$ cat src/rtl/comp_pkg.sv
// Shared definitions for the memory write-port arbiter: owner codes,
// arbiter states and default bus widths.
package comp_pkg;

   localparam int unsigned DEF_ADDR_W = 4;
   localparam int unsigned DEF_DATA_W = 8;

   localparam logic [1:0] OWN_CPU  = 2'd0;
   localparam logic [1:0] OWN_SER  = 2'd1;
   localparam logic [1:0] OWN_MAN  = 2'd2;
   localparam logic [1:0] OWN_NONE = 2'd3;

   typedef enum logic [1:0] {
      RUN,
      HOLD,
      WRITE
   } arb_state_t;

endpackage

$ cat src/rtl/mem_req_slot.sv
// One-entry write-request holding register with a sticky drop flag.
// A capture in the same cycle as a clear is accepted rather than dropped.
module mem_req_slot #(
   parameter int ADDR_W = 4,
   parameter int DATA_W = 8
) (
   input  logic              clk,
   input  logic              rst,
   input  logic              i_capture,
   input  logic              i_clear,
   input  logic [ADDR_W-1:0] i_addr,
   input  logic [DATA_W-1:0] i_data,
   output logic              o_valid,
   output logic [ADDR_W-1:0] o_addr,
   output logic [DATA_W-1:0] o_data,
   output logic              o_overflow
);

   logic              r_valid;
   logic [ADDR_W-1:0] r_addr;
   logic [DATA_W-1:0] r_data;
   logic              r_overflow;

   always_ff @(posedge clk) begin
      if (rst) begin
         r_valid    <= 1'b0;
         r_addr     <= '0;
         r_data     <= '0;
         r_overflow <= 1'b0;
      end else begin
         if (i_capture && (!r_valid || i_clear)) begin
            r_valid <= 1'b1;
            r_addr  <= i_addr;
            r_data  <= i_data;
         end else if (i_clear) begin
            r_valid <= 1'b0;
         end
         if (i_capture && r_valid && !i_clear)
            r_overflow <= 1'b1;
      end
   end

   assign o_valid    = r_valid;
   assign o_addr     = r_addr;
   assign o_data     = r_data;
   assign o_overflow = r_overflow;

endmodule

$ cat src/rtl/mem_write_arbiter.sv
// Shares the memory write port between the CPU and the serial/manual loaders,
// parking the CPU at an instruction boundary before any loader write.
module mem_write_arbiter
   import comp_pkg::*;
#(
   parameter int ADDR_W    = DEF_ADDR_W,
   parameter int DATA_W    = DEF_DATA_W,
   parameter int WR_CYCLES = 2
) (
   input  logic              clk,
   input  logic              rst,
   input  logic              prog_mode,
   input  logic              cpu_boundary,
   input  logic              cpu_halted,
   input  logic              cpu_we,
   input  logic [ADDR_W-1:0] cpu_addr,
   input  logic [DATA_W-1:0] cpu_wdata,
   input  logic              ser_valid,
   input  logic [ADDR_W-1:0] ser_addr,
   input  logic [DATA_W-1:0] ser_data,
   input  logic              man_key,
   input  logic [ADDR_W-1:0] man_addr,
   input  logic [DATA_W-1:0] man_data,
   output logic              mem_we,
   output logic [ADDR_W-1:0] mem_addr,
   output logic [DATA_W-1:0] mem_wdata,
   output logic              cpu_hold,
   output logic              ser_done,
   output logic              man_done,
   output logic              ser_overflow,
   output logic [1:0]        owner
);

   localparam logic [3:0] CNT_LAST = 4'(WR_CYCLES - 1);

   arb_state_t        r_state;
   logic              r_parked, r_sel_man, r_cpu_hold, r_ser_done, r_man_done;
   logic              r_man_key_q;
   logic [1:0]        r_owner;
   logic [3:0]        r_cnt;

   logic              w_ser_pend, w_man_pend, w_any_pend, w_park_now;
   logic              w_last, w_ser_clear, w_man_clear, w_man_rise;
   logic              w_man_ovf_unused;
   logic [ADDR_W-1:0] w_ser_addr, w_man_addr;
   logic [DATA_W-1:0] w_ser_data, w_man_data;

   assign w_man_rise  = man_key & ~r_man_key_q;
   // Slots empty on the last write cycle so the done cycle already sees them free.
   assign w_last      = (r_state == WRITE) && (r_cnt == CNT_LAST);
   assign w_ser_clear = w_last & ~r_sel_man;
   assign w_man_clear = w_last & r_sel_man;
   assign w_any_pend  = w_ser_pend | w_man_pend;
   assign w_park_now  = r_parked | cpu_boundary | cpu_halted | prog_mode;

   mem_req_slot #(.ADDR_W(ADDR_W), .DATA_W(DATA_W)) u_ser_slot (
      .clk(clk), .rst(rst), .i_capture(ser_valid), .i_clear(w_ser_clear),
      .i_addr(ser_addr), .i_data(ser_data), .o_valid(w_ser_pend),
      .o_addr(w_ser_addr), .o_data(w_ser_data), .o_overflow(ser_overflow)
   );

   mem_req_slot #(.ADDR_W(ADDR_W), .DATA_W(DATA_W)) u_man_slot (
      .clk(clk), .rst(rst), .i_capture(w_man_rise), .i_clear(w_man_clear),
      .i_addr(man_addr), .i_data(man_data), .o_valid(w_man_pend),
      .o_addr(w_man_addr), .o_data(w_man_data), .o_overflow(w_man_ovf_unused)
   );

   always_ff @(posedge clk) begin
      if (rst) begin
         r_state     <= RUN;
         r_parked    <= 1'b0;
         r_sel_man   <= 1'b0;
         r_cnt       <= '0;
         r_cpu_hold  <= 1'b0;
         r_ser_done  <= 1'b0;
         r_man_done  <= 1'b0;
         r_owner     <= OWN_CPU;
         r_man_key_q <= 1'b0;
      end else begin
         r_man_key_q <= man_key;
         r_ser_done  <= 1'b0;
         r_man_done  <= 1'b0;
         case (r_state)
            RUN: begin
               if (w_any_pend || prog_mode) begin
                  r_state    <= HOLD;
                  r_cpu_hold <= 1'b1;
                  r_owner    <= OWN_NONE;
               end
            end
            HOLD: begin
               if (w_park_now)
                  r_parked <= 1'b1;
               if (w_park_now && w_any_pend) begin
                  r_state   <= WRITE;
                  r_sel_man <= ~w_ser_pend;
                  r_cnt     <= '0;
                  r_owner   <= w_ser_pend ? OWN_SER : OWN_MAN;
               end else if (!w_any_pend && !prog_mode) begin
                  r_state    <= RUN;
                  r_parked   <= 1'b0;
                  r_cpu_hold <= 1'b0;
                  r_owner    <= OWN_CPU;
               end
            end
            WRITE: begin
               if (w_last) begin
                  r_state    <= HOLD;
                  r_owner    <= OWN_NONE;
                  r_ser_done <= ~r_sel_man;
                  r_man_done <= r_sel_man;
               end else begin
                  r_cnt <= r_cnt + 4'd1;
               end
            end
            default: r_state <= RUN;
         endcase
      end
   end

   always_comb begin
      mem_we    = 1'b0;
      mem_addr  = cpu_addr;
      mem_wdata = cpu_wdata;
      if (r_state == WRITE) begin
         mem_addr  = r_sel_man ? w_man_addr : w_ser_addr;
         mem_wdata = r_sel_man ? w_man_data : w_ser_data;
      end
      if (!rst) begin
         if (r_state == RUN)
            mem_we = cpu_we;
         else if (r_state == WRITE)
            mem_we = 1'b1;
      end
   end

   assign cpu_hold = r_cpu_hold;
   assign ser_done = r_ser_done;
   assign man_done = r_man_done;
   assign owner    = r_owner;

endmodule

$ cat config.mk
export PLATFORM = asap7
export DESIGN_NAME = mem_write_arbiter
export DESIGN_NICKNAME = d
export VERILOG_FILES = /design/src/rtl/comp_pkg.sv /design/src/rtl/mem_req_slot.sv /design/src/rtl/mem_write_arbiter.sv
export SDC_FILE = /design/constraint.sdc
export NUM_CORES = 1
export LEC_CHECK = 0
export BUFFER_PORTS_ARGS = -buffer_cell BUFx2_ASAP7_75t_R
export CORE_MARGIN = 1
export CORE_UTILIZATION = 40
export CORNER = TC
export CTS_BUF_LIST = BUFx8_ASAP7_75t_R
export DETAILED_ROUTE_END_ITERATION = 8
export PLACE_DENSITY = 0.65
export SLEW_MARGIN = 5
export SYNTH_ARGS = -nofsm -noshare
export SYNTH_HDL_FRONTEND = slang
export SYNTH_HIERARCHICAL = 1
export SYNTH_MINIMUM_KEEP_SIZE = 0
export SYNTH_SLANG_ARGS = --single-unit
export TNS_END_PERCENT = 1
$ cat constraint.sdc
# times in ps, capacitances in fF
create_clock -name clk -period 430 [get_ports clk]
set_input_delay 0 -clock clk [delete_from_list [all_inputs] [get_ports clk]]
set_output_delay 0 -clock clk [all_outputs]
set_load 2 [all_outputs]
$ cat asap7_excerpts/config.mk
# Excerpt of asap7/config.mk
# The design's config.mk overrides what is set with ?=.
export DONT_USE_CELLS          = *x1p*_ASAP7* *xp*_ASAP7*
export DONT_USE_CELLS          += SDF* ICG*
export IO_PLACER_H             ?= M4
export IO_PLACER_V             ?= M5
export PLACE_DENSITY ?= 0.60
export MIN_ROUTING_LAYER       ?= M2
export MIN_CLK_ROUTING_LAYER   ?= M4
export MAX_ROUTING_LAYER       ?= M7
$ cat asap7_excerpts/tech.lef
# Excerpt of asap7/lef/asap7_tech_1x_201209.lef
LAYER M1
  TYPE ROUTING ;
  DIRECTION VERTICAL ;
  PITCH 0.036 ;
  WIDTH 0.018 ;
END M1
LAYER M2
  TYPE ROUTING ;
  DIRECTION HORIZONTAL ;
  WIDTH 0.018 ;
  PITCH 0.045 0.036 ;
END M2
LAYER M3
  TYPE ROUTING ;
  DIRECTION VERTICAL ;
  PITCH 0.036 ;
  WIDTH 0.018 ;
END M3
LAYER M4
  TYPE ROUTING ;
  DIRECTION HORIZONTAL ;
  PITCH 0.048 ;
  WIDTH 0.024 ;
END M4
LAYER M5
  TYPE ROUTING ;
  DIRECTION VERTICAL ;
  PITCH 0.048 ;
  WIDTH 0.024 ;
END M5
LAYER M6
  TYPE ROUTING ;
  DIRECTION HORIZONTAL ;
  PITCH 0.064 ;
  WIDTH 0.032 ;
END M6
LAYER M7
  TYPE ROUTING ;
  DIRECTION VERTICAL ;
  PITCH 0.064 ;
  WIDTH 0.032 ;
  TYPE ROUTING ;
  DIRECTION VERTICAL ;
END M7
# Excerpt of asap7/lef/asap7sc7p5t_28_R_1x_220121a.lef
SITE asap7sc7p5t
  CLASS CORE ;
  SIZE 0.054 BY 0.270 ;
END asap7sc7p5t
$ cat asap7_excerpts/setRC.tcl
# Excerpt of asap7/setRC.tcl
# Resistance in kohm and capacitance in fF, per um of wire. Final timing uses extracted values instead.
set_layer_rc -layer M2 -resistance 4.62311E-02 -capacitance 1.84542E-01
set_layer_rc -layer M3 -resistance 3.63251E-02 -capacitance 1.53955E-01
set_layer_rc -layer M4 -resistance 2.03083E-02 -capacitance 1.89434E-01
set_layer_rc -layer M5 -resistance 1.93005E-02 -capacitance 1.71593E-01
set_layer_rc -layer M6 -resistance 1.18619E-02 -capacitance 1.76146E-01
set_layer_rc -layer M7 -resistance 1.25311E-02 -capacitance 1.47030E-01
set_wire_rc -signal -resistance 3.23151E-02 -capacitance 1.73323E-01
set_wire_rc -clock -resistance 5.13971E-02 -capacitance 1.44549E-01
$ cat asap7_excerpts/cells.lib
/* An excerpt, not the whole library; the values are those that the flow read. It holds, for a
   selection of cell families, the type with the most instances after synthesis of the first run.
   Some cells of the worst setup path after synthesis of the first run are included. Delay tables
   are given for some arcs of that path, cut to the rows and columns near its slews and loads. Of an
   arc's conditions, only those that set its delay on the path are kept. The other tables are
   samples, cut to their first index points. Units and nominal conditions, the same in each file,
   are given once. Everything else is left out. */
/* asap7/lib/NLDM/asap7sc7p5t_INVBUF_RVT_TT_nldm_220122.lib.gz */
library (asap7sc7p5t_INVBUF_RVT_TT_nldm_211120) {
  delay_model : table_lookup;
  capacitive_load_unit (1,ff);
  leakage_power_unit : "1pW";
  time_unit : "1ps";
  voltage_unit : "1V";
  input_threshold_pct_fall : 50;
  input_threshold_pct_rise : 50;
  nom_temperature : 25;
  nom_voltage : 0.7;
  output_threshold_pct_fall : 50;
  output_threshold_pct_rise : 50;
  slew_lower_threshold_pct_fall : 10;
  slew_lower_threshold_pct_rise : 10;
  slew_upper_threshold_pct_fall : 90;
  slew_upper_threshold_pct_rise : 90;
  operating_conditions (PVT_0P7V_25C) {
    process : 1;
    temperature : 25;
    voltage : 0.7;
  }
  lu_table_template (delay_template_7x7_x1) {
    variable_1 : input_net_transition;
    variable_2 : total_output_net_capacitance;
  }
  cell (BUFx2_ASAP7_75t_R) {
    area : 0.0729;
    pin (Y) {
      direction : output;
      function : "A";
      timing () {
        related_pin : "A";
        timing_sense : positive_unate;
        timing_type : combinational;
        cell_rise (delay_template_7x7_x1) {
          index_1 ("10, 20, 40");
          index_2 ("2.88, 5.76, 11.52");
          values ( \
            "22.2233, 28.3809, 39.8884", \
            "25.515, 31.5351, 43.0399", \
            "31.04, 37.1229, 48.6769" \
          );
        }
      }
    }
    pin (A) {
      direction : input;
      capacitance : 0.534279;
      rise_capacitance : 0.534279;
      fall_capacitance : 0.53423;
    }
  }
  cell (BUFx6f_ASAP7_75t_R) {
    area : 0.1458;
    pin (Y) {
      direction : output;
      function : "A";
      timing () {
        related_pin : "A";
        timing_sense : positive_unate;
        timing_type : combinational;
        cell_fall (delay_template_7x7_x1) {
          index_1 ("20, 40");
          index_2 ("2.88, 5.76, 11.52");
          values ( \
            "21.2604, 23.4789, 27.2467", \
            "27.2737, 29.6023, 33.501" \
          );
        }
      }
    }
    pin (A) {
      direction : input;
      capacitance : 1.20287;
      rise_capacitance : 1.20169;
      fall_capacitance : 1.20287;
    }
  }
  cell (INVx1_ASAP7_75t_R) {
    area : 0.04374;
    leakage_power () {
      value : 51.1588;
    }
    pin (Y) {
      direction : output;
      function : "!A";
      timing () {
        related_pin : "A";
        timing_sense : negative_unate;
        timing_type : combinational;
        cell_rise (delay_template_7x7_x1) {
          index_1 ("20, 40, 80");
          index_2 ("0.72, 1.44, 2.88, 5.76");
          values ( \
            "11.5932, 15.2686, 21.1646, 32.4575", \
            "15.6899, 20.6986, 28.2361, 39.9619", \
            "21.0838, 28.1233, 38.7407, 54.3196" \
          );
        }
      }
    }
    pin (A) {
      direction : input;
      capacitance : 0.619928;
      rise_capacitance : 0.619928;
      fall_capacitance : 0.619647;
    }
  }
}
/* asap7/lib/NLDM/asap7sc7p5t_OA_RVT_TT_nldm_211120.lib.gz */
library (asap7sc7p5t_OA_RVT_TT_nldm_211120) {
  lu_table_template (delay_template_7x7_x1) {
    variable_1 : input_net_transition;
    variable_2 : total_output_net_capacitance;
  }
  cell (OA211x2_ASAP7_75t_R) {
    area : 0.11664;
    pin (Y) {
      direction : output;
      function : "(A1 * B * C) + (A2 * B * C)";
      timing () {
        related_pin : "B";
        timing_sense : positive_unate;
        timing_type : combinational;
        when : "(A1 * !A2 * C)";
        cell_rise (delay_template_7x7_x1) {
          index_1 ("5, 10, 20, 40");
          index_2 ("1.44, 2.88");
          values ( \
            "26.8818, 31.0281", \
            "28.1596, 32.3016", \
            "30.5514, 34.6914", \
            "35.2752, 39.3389" \
          );
        }
      }
    }
    pin (A1) {
      direction : input;
      capacitance : 0.488092;
      rise_capacitance : 0.483123;
      fall_capacitance : 0.488092;
    }
    pin (A2) {
      direction : input;
      capacitance : 0.516908;
      rise_capacitance : 0.516651;
      fall_capacitance : 0.516908;
    }
    pin (B) {
      direction : input;
      capacitance : 0.393812;
      rise_capacitance : 0.393812;
      fall_capacitance : 0.387549;
    }
    pin (C) {
      direction : input;
      capacitance : 0.404454;
      rise_capacitance : 0.404454;
      fall_capacitance : 0.395856;
    }
  }
}
/* asap7/lib/NLDM/asap7sc7p5t_SEQ_RVT_TT_nldm_220123.lib */
library (asap7sc7p5t_SEQ_RVT_TT_nldm_220123) {
  lu_table_template (delay_template_7x7) {
    variable_1 : input_net_transition;
    variable_2 : total_output_net_capacitance;
  }
  power_lut_template (passive_power_template_7x1) {
    variable_1 : input_transition_time;
  }
  cell (DFFHQNx1_ASAP7_75t_R) {
    area : 0.2916;
    leakage_power () {
      value : 229.737;
    }
    pin (QN) {
      direction : output;
      function : "IQN";
      timing () {
        related_pin : "CLK";
        timing_sense : non_unate;
        timing_type : rising_edge;
        cell_fall (delay_template_7x7) {
          index_1 ("5, 10");
          index_2 ("2.88, 5.76");
          values ( \
            "58.9449, 71.3712", \
            "60.6831, 73.1098" \
          );
        }
      }
    }
    pin (CLK) {
      direction : input;
      capacitance : 0.474736;
      rise_capacitance : 0.474467;
      fall_capacitance : 0.474736;
      internal_power () {
        when : "(!D * !QN)";
        fall_power (passive_power_template_7x1) {
          index_1 ("5, 10");
          values ( \
            "0.573837, 0.570405" \
          );
        }
      }
    }
    pin (D) {
      direction : input;
      capacitance : 0.558822;
      rise_capacitance : 0.558822;
      fall_capacitance : 0.555706;
    }
    ff (IQN,IQNN) {
      clocked_on : "CLK";
      next_state : "!D";
    }
  }
}
/* asap7/lib/NLDM/asap7sc7p5t_SIMPLE_RVT_TT_nldm_211120.lib.gz */
library (asap7sc7p5t_SIMPLE_RVT_TT_nldm_211120) {
  lu_table_template (delay_template_7x7_x1) {
    variable_1 : input_net_transition;
    variable_2 : total_output_net_capacitance;
  }
  power_lut_template (power_template_7x7_x1) {
    variable_1 : input_transition_time;
    variable_2 : total_output_net_capacitance;
  }
  cell (AND2x2_ASAP7_75t_R) {
    area : 0.08748;
    leakage_power () {
      value : 149.786;
    }
    pin (Y) {
      direction : output;
      function : "(A * B)";
      internal_power () {
        related_pin : "B";
        rise_power (power_template_7x7_x1) {
          index_1 ("5, 10, 20");
          index_2 ("1.44, 2.88, 5.76");
          values ( \
            "0.175097, 0.183024, 0.191141", \
            "0.171715, 0.179555, 0.187858", \
            "0.165623, 0.170173, 0.177414" \
          );
        }
      }
    }
    pin (A) {
      direction : input;
      capacitance : 0.483326;
      rise_capacitance : 0.483326;
      fall_capacitance : 0.470103;
    }
    pin (B) {
      direction : input;
      capacitance : 0.526322;
      rise_capacitance : 0.526025;
      fall_capacitance : 0.526322;
    }
  }
  cell (AND3x1_ASAP7_75t_R) {
    area : 0.08748;
    pin (Y) {
      direction : output;
      function : "(A * B * C)";
      timing () {
        related_pin : "A";
        timing_sense : positive_unate;
        timing_type : combinational;
        cell_rise (delay_template_7x7_x1) {
          index_1 ("20, 40, 80");
          index_2 ("1.44, 2.88, 5.76");
          values ( \
            "29.7847, 36.242, 48.0587", \
            "34.7693, 41.3084, 53.1461", \
            "41.366, 47.9587, 60.032" \
          );
        }
      }
    }
    pin (A) {
      direction : input;
      capacitance : 0.589755;
      rise_capacitance : 0.589102;
      fall_capacitance : 0.589755;
    }
    pin (B) {
      direction : input;
      capacitance : 0.553015;
      rise_capacitance : 0.553015;
      fall_capacitance : 0.541101;
    }
    pin (C) {
      direction : input;
      capacitance : 0.55229;
      rise_capacitance : 0.55229;
      fall_capacitance : 0.539277;
    }
  }
  cell (NAND2x1_ASAP7_75t_R) {
    area : 0.08748;
    pin (Y) {
      direction : output;
      function : "(!A) + (!B)";
      timing () {
        related_pin : "B";
        timing_sense : negative_unate;
        timing_type : combinational;
        cell_rise (delay_template_7x7_x1) {
          index_1 ("10, 20, 40");
          index_2 ("0.72, 1.44");
          values ( \
            "10.162, 13.1686", \
            "13.3084, 16.7799", \
            "17.7759, 22.5123" \
          );
        }
      }
    }
    pin (A) {
      direction : input;
      capacitance : 0.990183;
      rise_capacitance : 0.990183;
      fall_capacitance : 0.953971;
    }
    pin (B) {
      direction : input;
      capacitance : 0.990331;
      rise_capacitance : 0.988843;
      fall_capacitance : 0.990331;
    }
  }
}
### Word-level counts from Yosys, hierarchy flattened

Index checks and enable logic that the tools add are counted.

* bits in registers: 41
* logic and storage cells: 97
* output and inout bits: 19

* muxes and demuxes: 31
* add/subtract/negate cells: 1
* bitwise gates (word level): 12
* eq/ne operators: 10
* reductions and logical operators: 27

Operator list (number)
* $mux W2: 8
* $mux W4: 4
* $mux W8: 2
* $mux W1: 13
* $ne A2 B2 Y1 const B: 6
* $pmux W2 S3: 2
* $pmux W4 S2: 1
* $reduce_and A4 Y1: 2
* $reduce_bool A2 Y1: 4
* $logic_and A1 B1 Y1: 7
* $reduce_and A3 Y1: 2
* $logic_not A1 Y1: 5
* $not A1 Y1: 5
* $add A4 B1 Y4 const B: 1
* $eq A4 B1 Y1 const B: 1
* $or A1 B1 Y1: 4
* $and A1 B1 Y1: 3
* $logic_or A1 B1 Y1: 3
* $ne A3 B3 Y1 const B: 1
* $reduce_bool A3 Y1: 1
* $reduce_or A3 Y1: 1
* $eq A2 B1 Y1 const B: 1
* $eq A2 B2 Y1 const B: 1
* $logic_not A2 Y1: 1
* 2 further kinds: 2

### Longest topological paths before layout

Gate-level depths: netlist of the first run.

* word-level depth: 6
* depth in mapped cells: 8

### Hierarchy

Netlist of the first run, hierarchy kept.

By module, submodules not included
* mem_req_slot: area each 8.048 um^2, seq. area each 4.082 um^2, times used 2, cells each 62
* mem_write_arbiter: area each 15.119 um^2, seq. area each 4.082 um^2, times used 1, cells each 138

### Worst setup path after synthesis of the first run

No wires, ideal clock.

* path kind: register -> register
* start: reg r_sel_man
* end: reg u_man_slot.r_addr[0] (netlist: u_man_slot/o_addr[0])
* library setup time: 20.1 ps
* clock period less this slack: 267.4 ps
* arrival time: 247.3 ps
* required time: 409.9 ps
* slack: 162.6 ps
* cell stages (with the launch flop): 8
* path through: DFFHQNx1 -> INVx1 -> BUFx2 -> AND3x1 -> OAI21x1 -> BUFx6f -> NAND2x1 -> OA211x2

* longest elaborated chain between the ends: 3

RTL lines
* start, declared: line mem_write_arbiter.sv:37 `logic r_parked, r_sel_man, r_cpu_hold, r_ser_done, r_man_done;`
* start signal, assigned: line mem_write_arbiter.sv:96 `r_sel_man <= ~w_ser_pend;`
* $and A1 B1 Y1: line mem_write_arbiter.sv:52 `assign w_man_clear = w_last & r_sel_man;`
* via w_man_clear: line mem_write_arbiter.sv:43 `logic w_last, w_ser_clear, w_man_clear, w_man_rise;`
* $logic_or A1 B1 Y1: line mem_req_slot.sv:31 `if (i_capture && (!r_valid || i_clear)) begin`
* $logic_and A1 B1 Y1: line mem_req_slot.sv:31
* end signal, assigned: line mem_req_slot.sv:33 `r_addr <= i_addr;`
* end, declared: line mem_req_slot.sv:20 `logic [ADDR_W-1:0] r_addr;`

The timed path passes the listed nets, and every way through them passes these cells.
A chain may end at the register's enable or synchronous reset.

### Worst setup path after layout of the first run

* start: reg r_sel_man
* end: reg u_man_slot.r_data[2] (netlist: u_man_slot/o_data[2])

* longest elaborated chain between the ends: 3

RTL lines
* $and A1 B1 Y1: line mem_write_arbiter.sv:52
* via w_man_clear: line mem_write_arbiter.sv:43
* $logic_or A1 B1 Y1: line mem_req_slot.sv:31
* $logic_and A1 B1 Y1: line mem_req_slot.sv:31
* end signal, assigned: line mem_req_slot.sv:34 `r_data <= i_data;`
* end, declared: line mem_req_slot.sv:21 `logic [DATA_W-1:0] r_data;`

The timed path passes the listed nets, and every way through them passes these cells.

### Cells and area after synthesis of the first run, for the excerpt's cell types

Instances and area
* INVx1: number 44, area 1.925 um^2
* DFFHQNx1: number 42, area 12.247 um^2
* AND2x2: number 37, area 3.237 um^2
* NAND2x1: number 26, area 2.274 um^2
* OA211x2: number 25, area 2.916 um^2
* BUFx2: number 9, area 0.656 um^2
* AND3x1: number 5, area 0.437 um^2
* BUFx6f: number 3, area 0.437 um^2
* other types (20): number 71, area 7.086 um^2
* all cells: number 262, area 31.216 um^2

### Slew, load and delay along the worst setup path after synthesis of the first run

No wires, ideal clock.

* path kind: register -> register
* launch clock arrival: 0.0 ps

Arcs
* DFFHQNx1: arc CLK to QN, edges rise to fall, slew at the input 0.0 ps, fanout 6, output load 3.03 fF, cell delay 57.9 ps, output arrival 57.9 ps
* INVx1: arc A to Y, edges fall to rise, slew at the input 36.0 ps, fanout 4, output load 2.20 fF, cell delay 23.4 ps, output arrival 81.3 ps
* BUFx2: arc A to Y, edges rise to rise, slew at the input 27.9 ps, fanout 10, output load 5.59 fF, cell delay 33.4 ps, output arrival 114.7 ps
* AND3x1: arc A to Y, edges rise to rise, slew at the input 28.4 ps, fanout 4, output load 3.01 fF, cell delay 38.9 ps, output arrival 153.6 ps
* OAI21x1: arc A2 to Y, edges rise to fall, slew at the input 32.2 ps, fanout 5, output load 4.71 fF, cell delay 25.8 ps, output arrival 179.5 ps
* BUFx6f: arc A to Y, edges fall to fall, slew at the input 36.2 ps, fanout 10, output load 9.01 fF, cell delay 30.6 ps, output arrival 210.1 ps
* NAND2x1: arc B to Y, edges fall to rise, slew at the input 15.7 ps, fanout 1, output load 0.39 fF, cell delay 10.5 ps, output arrival 220.6 ps
* OA211x2: arc B to Y, edges rise to rise, slew at the input 14.8 ps, fanout 1, output load 0.56 fF, cell delay 26.8 ps, output arrival 247.3 ps

* arrival time: 247.3 ps
* required time: 409.9 ps
* slack: 162.6 ps

==> results of run 1 <==
==> state kept, by name, indices dropped and copies added, names as in the netlist, 2 cells and up <==
signal	count
owner	2
r_state	2
r_cnt	4
u_man_slot/o_data	8
u_ser_slot/o_data	8
u_man_slot/o_addr	4
u_ser_slot/o_addr	4
==> layout make-up <==
cell class	count	area [um^2]
repair buffers	90	6.56
fillers	432	35.9
well taps	64	1.87
inverters	44	1.94
clock buffers	6	1.05
multi-input cells	161	15.7
flip-flops and latches	41	12.0
clock inverters	2	0.117
==> cells in the final DEF, fill, tap and decap left out, types with 5 or more instances in the layout <==
master,instances
AND2x2,36
AND3x1,5
AO21x1,32
BUFx2,90
BUFx8,6
DFFHQNx1,41
INVx1,44
NAND2x1,26
NOR2x1,5
OA211x2,25
OA21x2,5
OAI21x1,5
==> path summary, 6_finish.rpt <==
kind | endpoint | slack (ps) | from
max | u_man_slot/o_data[2] | 88 | r_sel_man
min | u_ser_slot/o_data[7] | 0.3 | ser_data[7]
max reg2reg | u_man_slot/o_data[2] | 88 | r_sel_man
min reg2reg | owner[1] | 59 | owner[1]
==> per-layer routing <==
layer | up-vias | global-route usage [%] | wire [um]
M7 | - | 0 | 0
M6 | 0 | 0 | 0
M5 | 0 | 3.13 | 39
M4 | 43 | 2.15 | 48
M3 | 116 | 11.3 | 245
M2 | 1210 | 15.6 | 253
M1 | 1019 | - | -
==> where the power goes <==
group | total (uW) | switching (uW) | internal, uW
clock network | 86.3 | 37.6 | 48.7
registers | 132 | 7.66 | 125
logic | 68.1 | 30.5 | 37.6
total | 287 | 75.8 | 211
==> metrics by stage <==
step / utilization [%] / area, um^2 / total power [uW] / setup WS [ps]
5_1_grt: 52.2 / 39.2 / 295 / 66.9
6_report: 52.2 / 39.2 / 287 / 88.5
2_1_floorplan: - / 30.7 / 185 / 163
4_1_cts: 52.2 / 39.2 / 288 / 85.1
3_3_place_gp: 47.9 / 36.0 / 200 / 88.0
3_5_place_dp: 47.9 / 36.0 / 200 / 80.8
==> worst max-delay path: stages, from the launching register on <==
cell	delay (ps)
DFFHQNx1	88
INVx1	57
AND3x1	38
OAI21x1	86
AO21x1	39
AND2x2	20
==> impl_metrics.yaml, run 1 <==
clock_tree:
  postCtsHoldBufs: 28
  htree_levels: 2
  clk_latency_ps: 47
  cts_made_buffers: 5
  clk_pin_slew_ps: 16
  cts-root-buf: "BUFx8"
  cts_resized: 0
  clock-sinks: 41
  postCtsSetupBuffers: 0
  cts_tree: "built"
  cts_buffer_depth: 2
floorplan:
  io_pins: 63
  die_width_um: 10.8
  dieArea_um2: 116
  fp.dieH_um: 10.8
  start_util_pct: 40.9
  rows: 32
  core_um2: 75.1
placement:
  dp_hpwl_um: 450
  portBuffers: 62
  placed_cells: 372
  place.gp.congestion: 0.522
hold_path:
  hold_class: "in2reg"
  hold_depth: 3
sta:
  fmax_mhz: 2930
  final-setup-viol-count: 0
  fin_tns_setup_ps: 0
  rsz0062_at_grt: "no"
  worst_slew_pin_slew_ps: 181
  clock_skew_ps: 2.33
  holdWs_ps: 0.329
  finalCritPeriodShare_pct: 79.4
  period_minus_slack_ps: 342
  timing.slew.headroom_pct: 43.6
  finalHoldViolations: 0
  maxSlewViolCount: 0
final_layout:
  area_growth_pct: 27.7
  final_cells: 408
  antennaDiodeCount: 0
  layout.nets: 387
  drive_gt1_share_pct: 49.1
critical_path:
  worst_setup_path_end_kind: "flop"
  r2r_cells: 5
  worstPathRequired_ps: 466
  cp_max_fo: 23
  cp_data_arrival_time_ps: 378
  start_kind: "flop"
  crit_type: "reg2reg"
yosys:
  ys_warn_count: 34
  synth_nets: 302
  syn_area_um2: 30.7
  avgSynthCellArea_um2: 0.119
  syn_inst: 258
power_and_ir_drop:
  ir_drop_v: 0.00225
  p_per_area_nw_per_um2: 7320
  power_leakage_uw: 0.0332
global_route:
  grt_pass1_vias: 2292
  grt_remaining_overflow: 0
  grt_usage_pct: 6.49
  grt_pass1_wl_um: 959
  grt_max_degree: 24
detailed_routing:
  vias_per_cell: 5.85
  routed_wl_um: 587
  final_antenna_net_count: 0
  wl_per_cell_um: 1.44
  vias: 2388
  drc: 0
  dr.first_iter.drc_count: 48
  dr.pass1.iters: 3
outcome:
  status: "finished, final reports clean"
job:
  drv_cap: 0
No activity file was read; power rests on OpenSTA's default activity.
==> inputs of run 2 (changes only) <==
==> constraint.sdc (replaced) <==
# times in ps, capacitances in fF
create_clock -name clk -period 340 [get_ports clk]
set_input_delay 0 -clock clk [delete_from_list [all_inputs] [get_ports clk]]
set_output_delay 0 -clock clk [all_outputs]
set_load 2 [all_outputs]
==> impl_metrics.yaml, run 2 (synthesis results as in run 1) <==
outcome:
  status: "finished, final reports clean"
critical_path:
  crit_buf_inv: 2
  worst_setup_path_end_kind: "flop"
  cp_top_family: "simple AND/OR/NAND/NOR gates"
  worstPathRequired_ps: 377
  worstPathCellList: "INVx1, AND4x1, AND3x1, OAI21x1, BUFx3, NAND2x1, OA211x2"
  worst_path_max_delay_cell: "DFFHQNx1"
  crit_type: "reg2reg"
  cp_max_fo: 23
  slowest_delay_ps: 72
  start_kind: "flop"
  cp_data_arrival_time_ps: 322
floorplan:
  rows: 32
  core_um2: 75.1
  die_width_um: 10.8
  fp.dieH_um: 10.8
  dieArea_um2: 116
  start_util_pct: 40.9
  io_pins: 63
sta:
  final-setup-viol-count: 0
  rsz0062_at_grt: "no"
  finalHoldViolations: 0
  fin_tns_setup_ps: 0
  fmax_mhz: 3520
  period_minus_slack_ps: 284
  timing.slew.headroom_pct: 76.4
  holdWs_ps: 1.34
  worst_slew_pin_slew_ps: 75.6
  maxSlewViolCount: 0
  finalCritPeriodShare_pct: 83.6
  clock_skew_ps: 2.08
detailed_routing:
  dr.first_iter.drc_count: 58
  dr.pass1.iters: 3
  routed_wl_um: 606
  vias_per_cell: 5.70
  wl_per_cell_um: 1.41
  final_antenna_net_count: 0
  vias: 2452
  drc: 0
final_layout:
  antennaDiodeCount: 0
  final_cell_mix: "BUFx2 (106), INVx1 (43), DFFHQNx1 (41)"
  drive_gt1_share_pct: 52.5
  fill_cells: 429
  stdcell_area_um2: 40.9
  area_growth_pct: 33.1
  final_common_cell: "BUFx2"
  layout.nets: 409
job:
  drv_cap: 0
clock_tree:
  cts-root-buf: "BUFx8"
  cts_resized: 0
  htree_levels: 2
  cts_tree: "built"
  clk_pin_slew_ps: 17
  postCtsHoldBufs: 42
  postCtsSetupBuffers: 0
  clk_latency_ps: 48
  clock-sinks: 41
  cts_buffer_depth: 2
  cts_made_buffers: 5
global_route:
  grt_pass1_wl_um: 995
  grt_usage_pct: 6.74
  grt_pass1_vias: 2316
  grt_remaining_overflow: 0
  grt_max_degree: 24
power_and_ir_drop:
  p_int_uw: 263
  switchingPower_uw: 103
  combPwrFrac_pct: 25.1
  finalPower_uw: 366
  power_leakage_uw: 0.0352
  ir_drop_v: 0.00253
  p_per_area_nw_per_um2: 8960
  clkPwrFrac_pct: 29.6
  swShare_pct: 28.2
  seqPwrFrac_pct: 45.3
placement:
  place.gp.congestion: 0.536
  placed_area_um2: 36.5
  dp_hpwl_um: 452
  portBuffers: 62
hold_path:
  hold_class: "in2reg"
[run 2: cell count changes in the layout (fill, tap and decap cells not counted)]
cell | before | now
BUFx2 | 90 | 106
BUFx3 | 0 | 6
BUFx8 | 6 | 5
INVx1 | 44 | 43
INVx4 | 0 | 1
INVx5 | 0 | 1
[run 2: power groups by stage]
stage	clock network [uW]	logic (uW)	registers (uW)
finish	108	92.1	166
global route	114	97.1	166
CTS	110	92.1	166
detailed placement	0	83.9	171
global placement	0	83.4	171
floorplan	0	64.7	170
[run 2: per-layer routing]
layer,up-vias,global-route usage (%),wire length (um)
M1,1063,-,-
M2,1223,15.4,252
M3,122,12.1,256
M4,44,2.44,55
M5,0,3.28,41
M6,0,0,0
M7,-,0,0
[run 2: worst paths after layout]
kind               startpoint                   end  slack [ps]  cells after the start
setup / recovery     r_cnt[0]  u_man_slot/o_data[0]          56                      7
hold / removal    man_data[5]  u_man_slot/o_data[5]           1                      3
setup reg to reg     r_cnt[0]  u_man_slot/o_data[0]          56                      7
hold reg to reg      owner[1]              owner[1]          58                      1
[run 2: per-stage QoR]
stage | util [%] | setup slack [ps] | instances
floorplan | - | 72.6 | 258
detailed placement | 48.6 | 55.8 | 378
global placement | 48.6 | 58.3 | 378
finish | 54.4 | 55.7 | 430
global route | 54.4 | 45.6 | 430
CTS | 54.2 | 59.0 | 428
[run 2: final cells by class]
cell class	count	area [um^2]	area share, %
inverter	44	1.94	4.74
tap	64	1.87	4.57
clock inverter	3	0.262	0.642
multi-input combinational	161	15.7	38.5
timing repair buffer	112	8.25	20.2
clock buffer	5	0.875	2.14
sequential	41	12.0	29.3
[run 2: tightest hold or removal path, stage by stage]
cell	delay (ps)
BUFx2	15
BUFx2	17
OA211x2	30
==> inputs of run 3 (changes only) <==
--- a/config.mk
+++ b/config.mk
@@ -11,7 +11,7 @@
 export CORNER = TC
 export CTS_BUF_LIST = BUFx8_ASAP7_75t_R
 export DETAILED_ROUTE_END_ITERATION = 8
-export PLACE_DENSITY = 0.65
+export PLACE_DENSITY = 0.67
 export SLEW_MARGIN = 5
 export SYNTH_ARGS = -nofsm -noshare
 export SYNTH_HDL_FRONTEND = slang
==> constraint.sdc (replaced) <==
# times in ps, capacitances in fF
create_clock -name clk -period 250 [get_ports clk]
set_input_delay 0 -clock clk [delete_from_list [all_inputs] [get_ports clk]]
set_output_delay 0 -clock clk [all_outputs]
set_load 2 [all_outputs]
==> impl_metrics.yaml, run 3 (synthesis results as in run 1) <==
placement:
  place.gp.congestion: 0.512
  portBuffers: 62
  dp_hpwl_um: 460
  placed_cells: 387
global_route:
  grt_max_degree: 24
  grt_pass1_wl_um: 1010
  grt_remaining_overflow: 0
  grt_pass1_vias: 2436
  grt_usage_pct: 6.88
detailed_routing:
  vias: 2443
  drc: 0
  wl_per_cell_um: 1.44
  routed_wl_um: 617
  dr.first_iter.drc_count: 57
  dr.pass1.iters: 2
  final_antenna_net_count: 0
  vias_per_cell: 5.69
clock_tree:
  cts_tree: "built"
  clk_latency_ps: 48
  cts-root-buf: "BUFx8"
  clk_pin_slew_ps: 17
  cts_buffer_depth: 2
  cts_made_buffers: 5
  clock-sinks: 41
  htree_levels: 2
power_and_ir_drop:
  ir_drop_v: 0.00354
  power_leakage_uw: 0.0371
  finalPower_uw: 506
  clkPwrFrac_pct: 29.5
  p_per_area_nw_per_um2: 12200
  swShare_pct: 26.5
  p_int_uw: 372
  combPwrFrac_pct: 26.2
  switchingPower_uw: 134
  seqPwrFrac_pct: 44.2
floorplan:
  io_pins: 63
  core_um2: 75.1
  fp.dieH_um: 10.8
  start_util_pct: 40.9
  dieArea_um2: 116
  die_width_um: 10.8
  rows: 32
final_layout:
  final_cells: 429
  layout.nets: 408
  final_common_cell: "BUFx2"
  area_growth_pct: 35.2
  final_cell_mix: "BUFx2 (90), INVx1 (44), DFFHQNx1 (41)"
  antennaDiodeCount: 0
  drive_gt1_share_pct: 52.9
  fin_util_pct: 55.3
critical_path:
  crit_type: "reg2out"
  cp_max_fo: 12
  worstPathCellList: "INVx1, BUFx6f, AO21x1, AND2x2, AO21x1, BUFx2"
  worstPathRequired_ps: 250
  cpMostUsedCell: "AO21x1"
  worst_path_max_delay_cell: "DFFHQNx1"
  reg2reg_setup_slack_ps: 8
  worst_setup_path_end_kind: "output port"
  start_kind: "flop"
  cp_top_family: "buffers and inverters"
  crit_buf_inv: 3
  cp_data_arrival_time_ps: 247
  slowest_delay_ps: 64
sta:
  finalCritPeriodShare_pct: 98.9
  worst_slew_pin_slew_ps: 75.8
  clock_skew_ps: 2.42
  finalHoldViolations: 0
  final-setup-viol-count: 0
  fmax_mhz: 4050
  timing.slew.headroom_pct: 76.3
  period_minus_slack_ps: 247
  rsz0062_at_grt: "yes"
  holdWs_ps: 0.130
  maxSlewViolCount: 0
job:
  drv_cap: 0
hold_path:
  hold_class: "in2reg"
outcome:
  status: "finished, final reports clean"
-- run 3: changes by cell type in the layout (fill, tap and decap cells not counted), moves of 2 or more --
cell | before | now
BUFx6f | 0 | 4
BUFx2 | 106 | 90
AND3x1 | 5 | 3
BUFx3 | 6 | 17
AND3x4 | 0 | 2
-- run 3: layout make-up --
| class | count | area, um^2 |
|---|---|---|
| tap | 64 | 1.87 |
| clock buffer | 6 | 1.05 |
| timing repair buffer | 111 | 8.63 |
| sequential | 41 | 12.0 |
| multi-input combinational | 161 | 16.0 |
| inverter | 44 | 1.94 |
| clock inverter | 2 | 0.117 |
| fill | 420 | 33.6 |
-- run 3: path summary, 6_finish.rpt --
kind | startpoint | end | cells after the start
max reg2reg | r_cnt[0] | u_man_slot/o_addr[1] | 7
max | r_sel_man | mem_wdata[4] | 6
min | ser_data[7] | u_ser_slot/o_data[7] | 3
min reg2reg | owner[1] | owner[1] | 1
-- run 3: per-layer routing --
layer / vias to the layer above / part of all wire [%] / routed length (um) / GRT usage [%]
M1: 1061 / - / - / -
M2: 1251 / 44 / 269 / 16.1
M3: 93 / 44 / 271 / 12.2
M5: 0 / 5.3 / 33 / 2.98
M4: 38 / 7.0 / 43 / 2.62
M7: - / 0 / 0 / 0
M6: 0 / 0 / 0 / 0
-- run 3: power by group through the flow --
stage | Clock (uW) | Combinational (uW) | Sequential, uW
floorplan | 0 | 88.4 | 231
global placement | 0 | 121 | 230
detailed placement | 0 | 122 | 230
CTS | 151 | 131 | 224
global route | 157 | 140 | 225
finish | 150 | 133 | 224
-- run 3: repair_timing --
item	4_1_cts	5_1_grt
resized for setup	2	6
pin swaps	0	0
setup endpoints to repair	12	13
hold buffers	30	3
setup buffers	0	1
endpoints found under the hold margin	31	3
-- run 3: worst register-to-register path, stage by stage, from the launching register on --
cell,delay [ps]
DFFHQNx1,54
INVx1,14
AND4x2,43
AND3x4,34
OAI21x1,12
BUFx6f,29
NAND2x1,18
OA211x2,28
-- run 3: per-stage QoR --
stage          cell area (um^2)  setup WS [ps]  TNS, ps
6_report                   41.5           2.80        0
5_1_grt                    41.5          -4.32    -30.5
4_1_cts                    41.1          0.374        0
3_5_place_dp               37.7           8.38        0
3_3_place_gp               37.7           9.13        0
2_1_floorplan              30.9          -13.5     -252
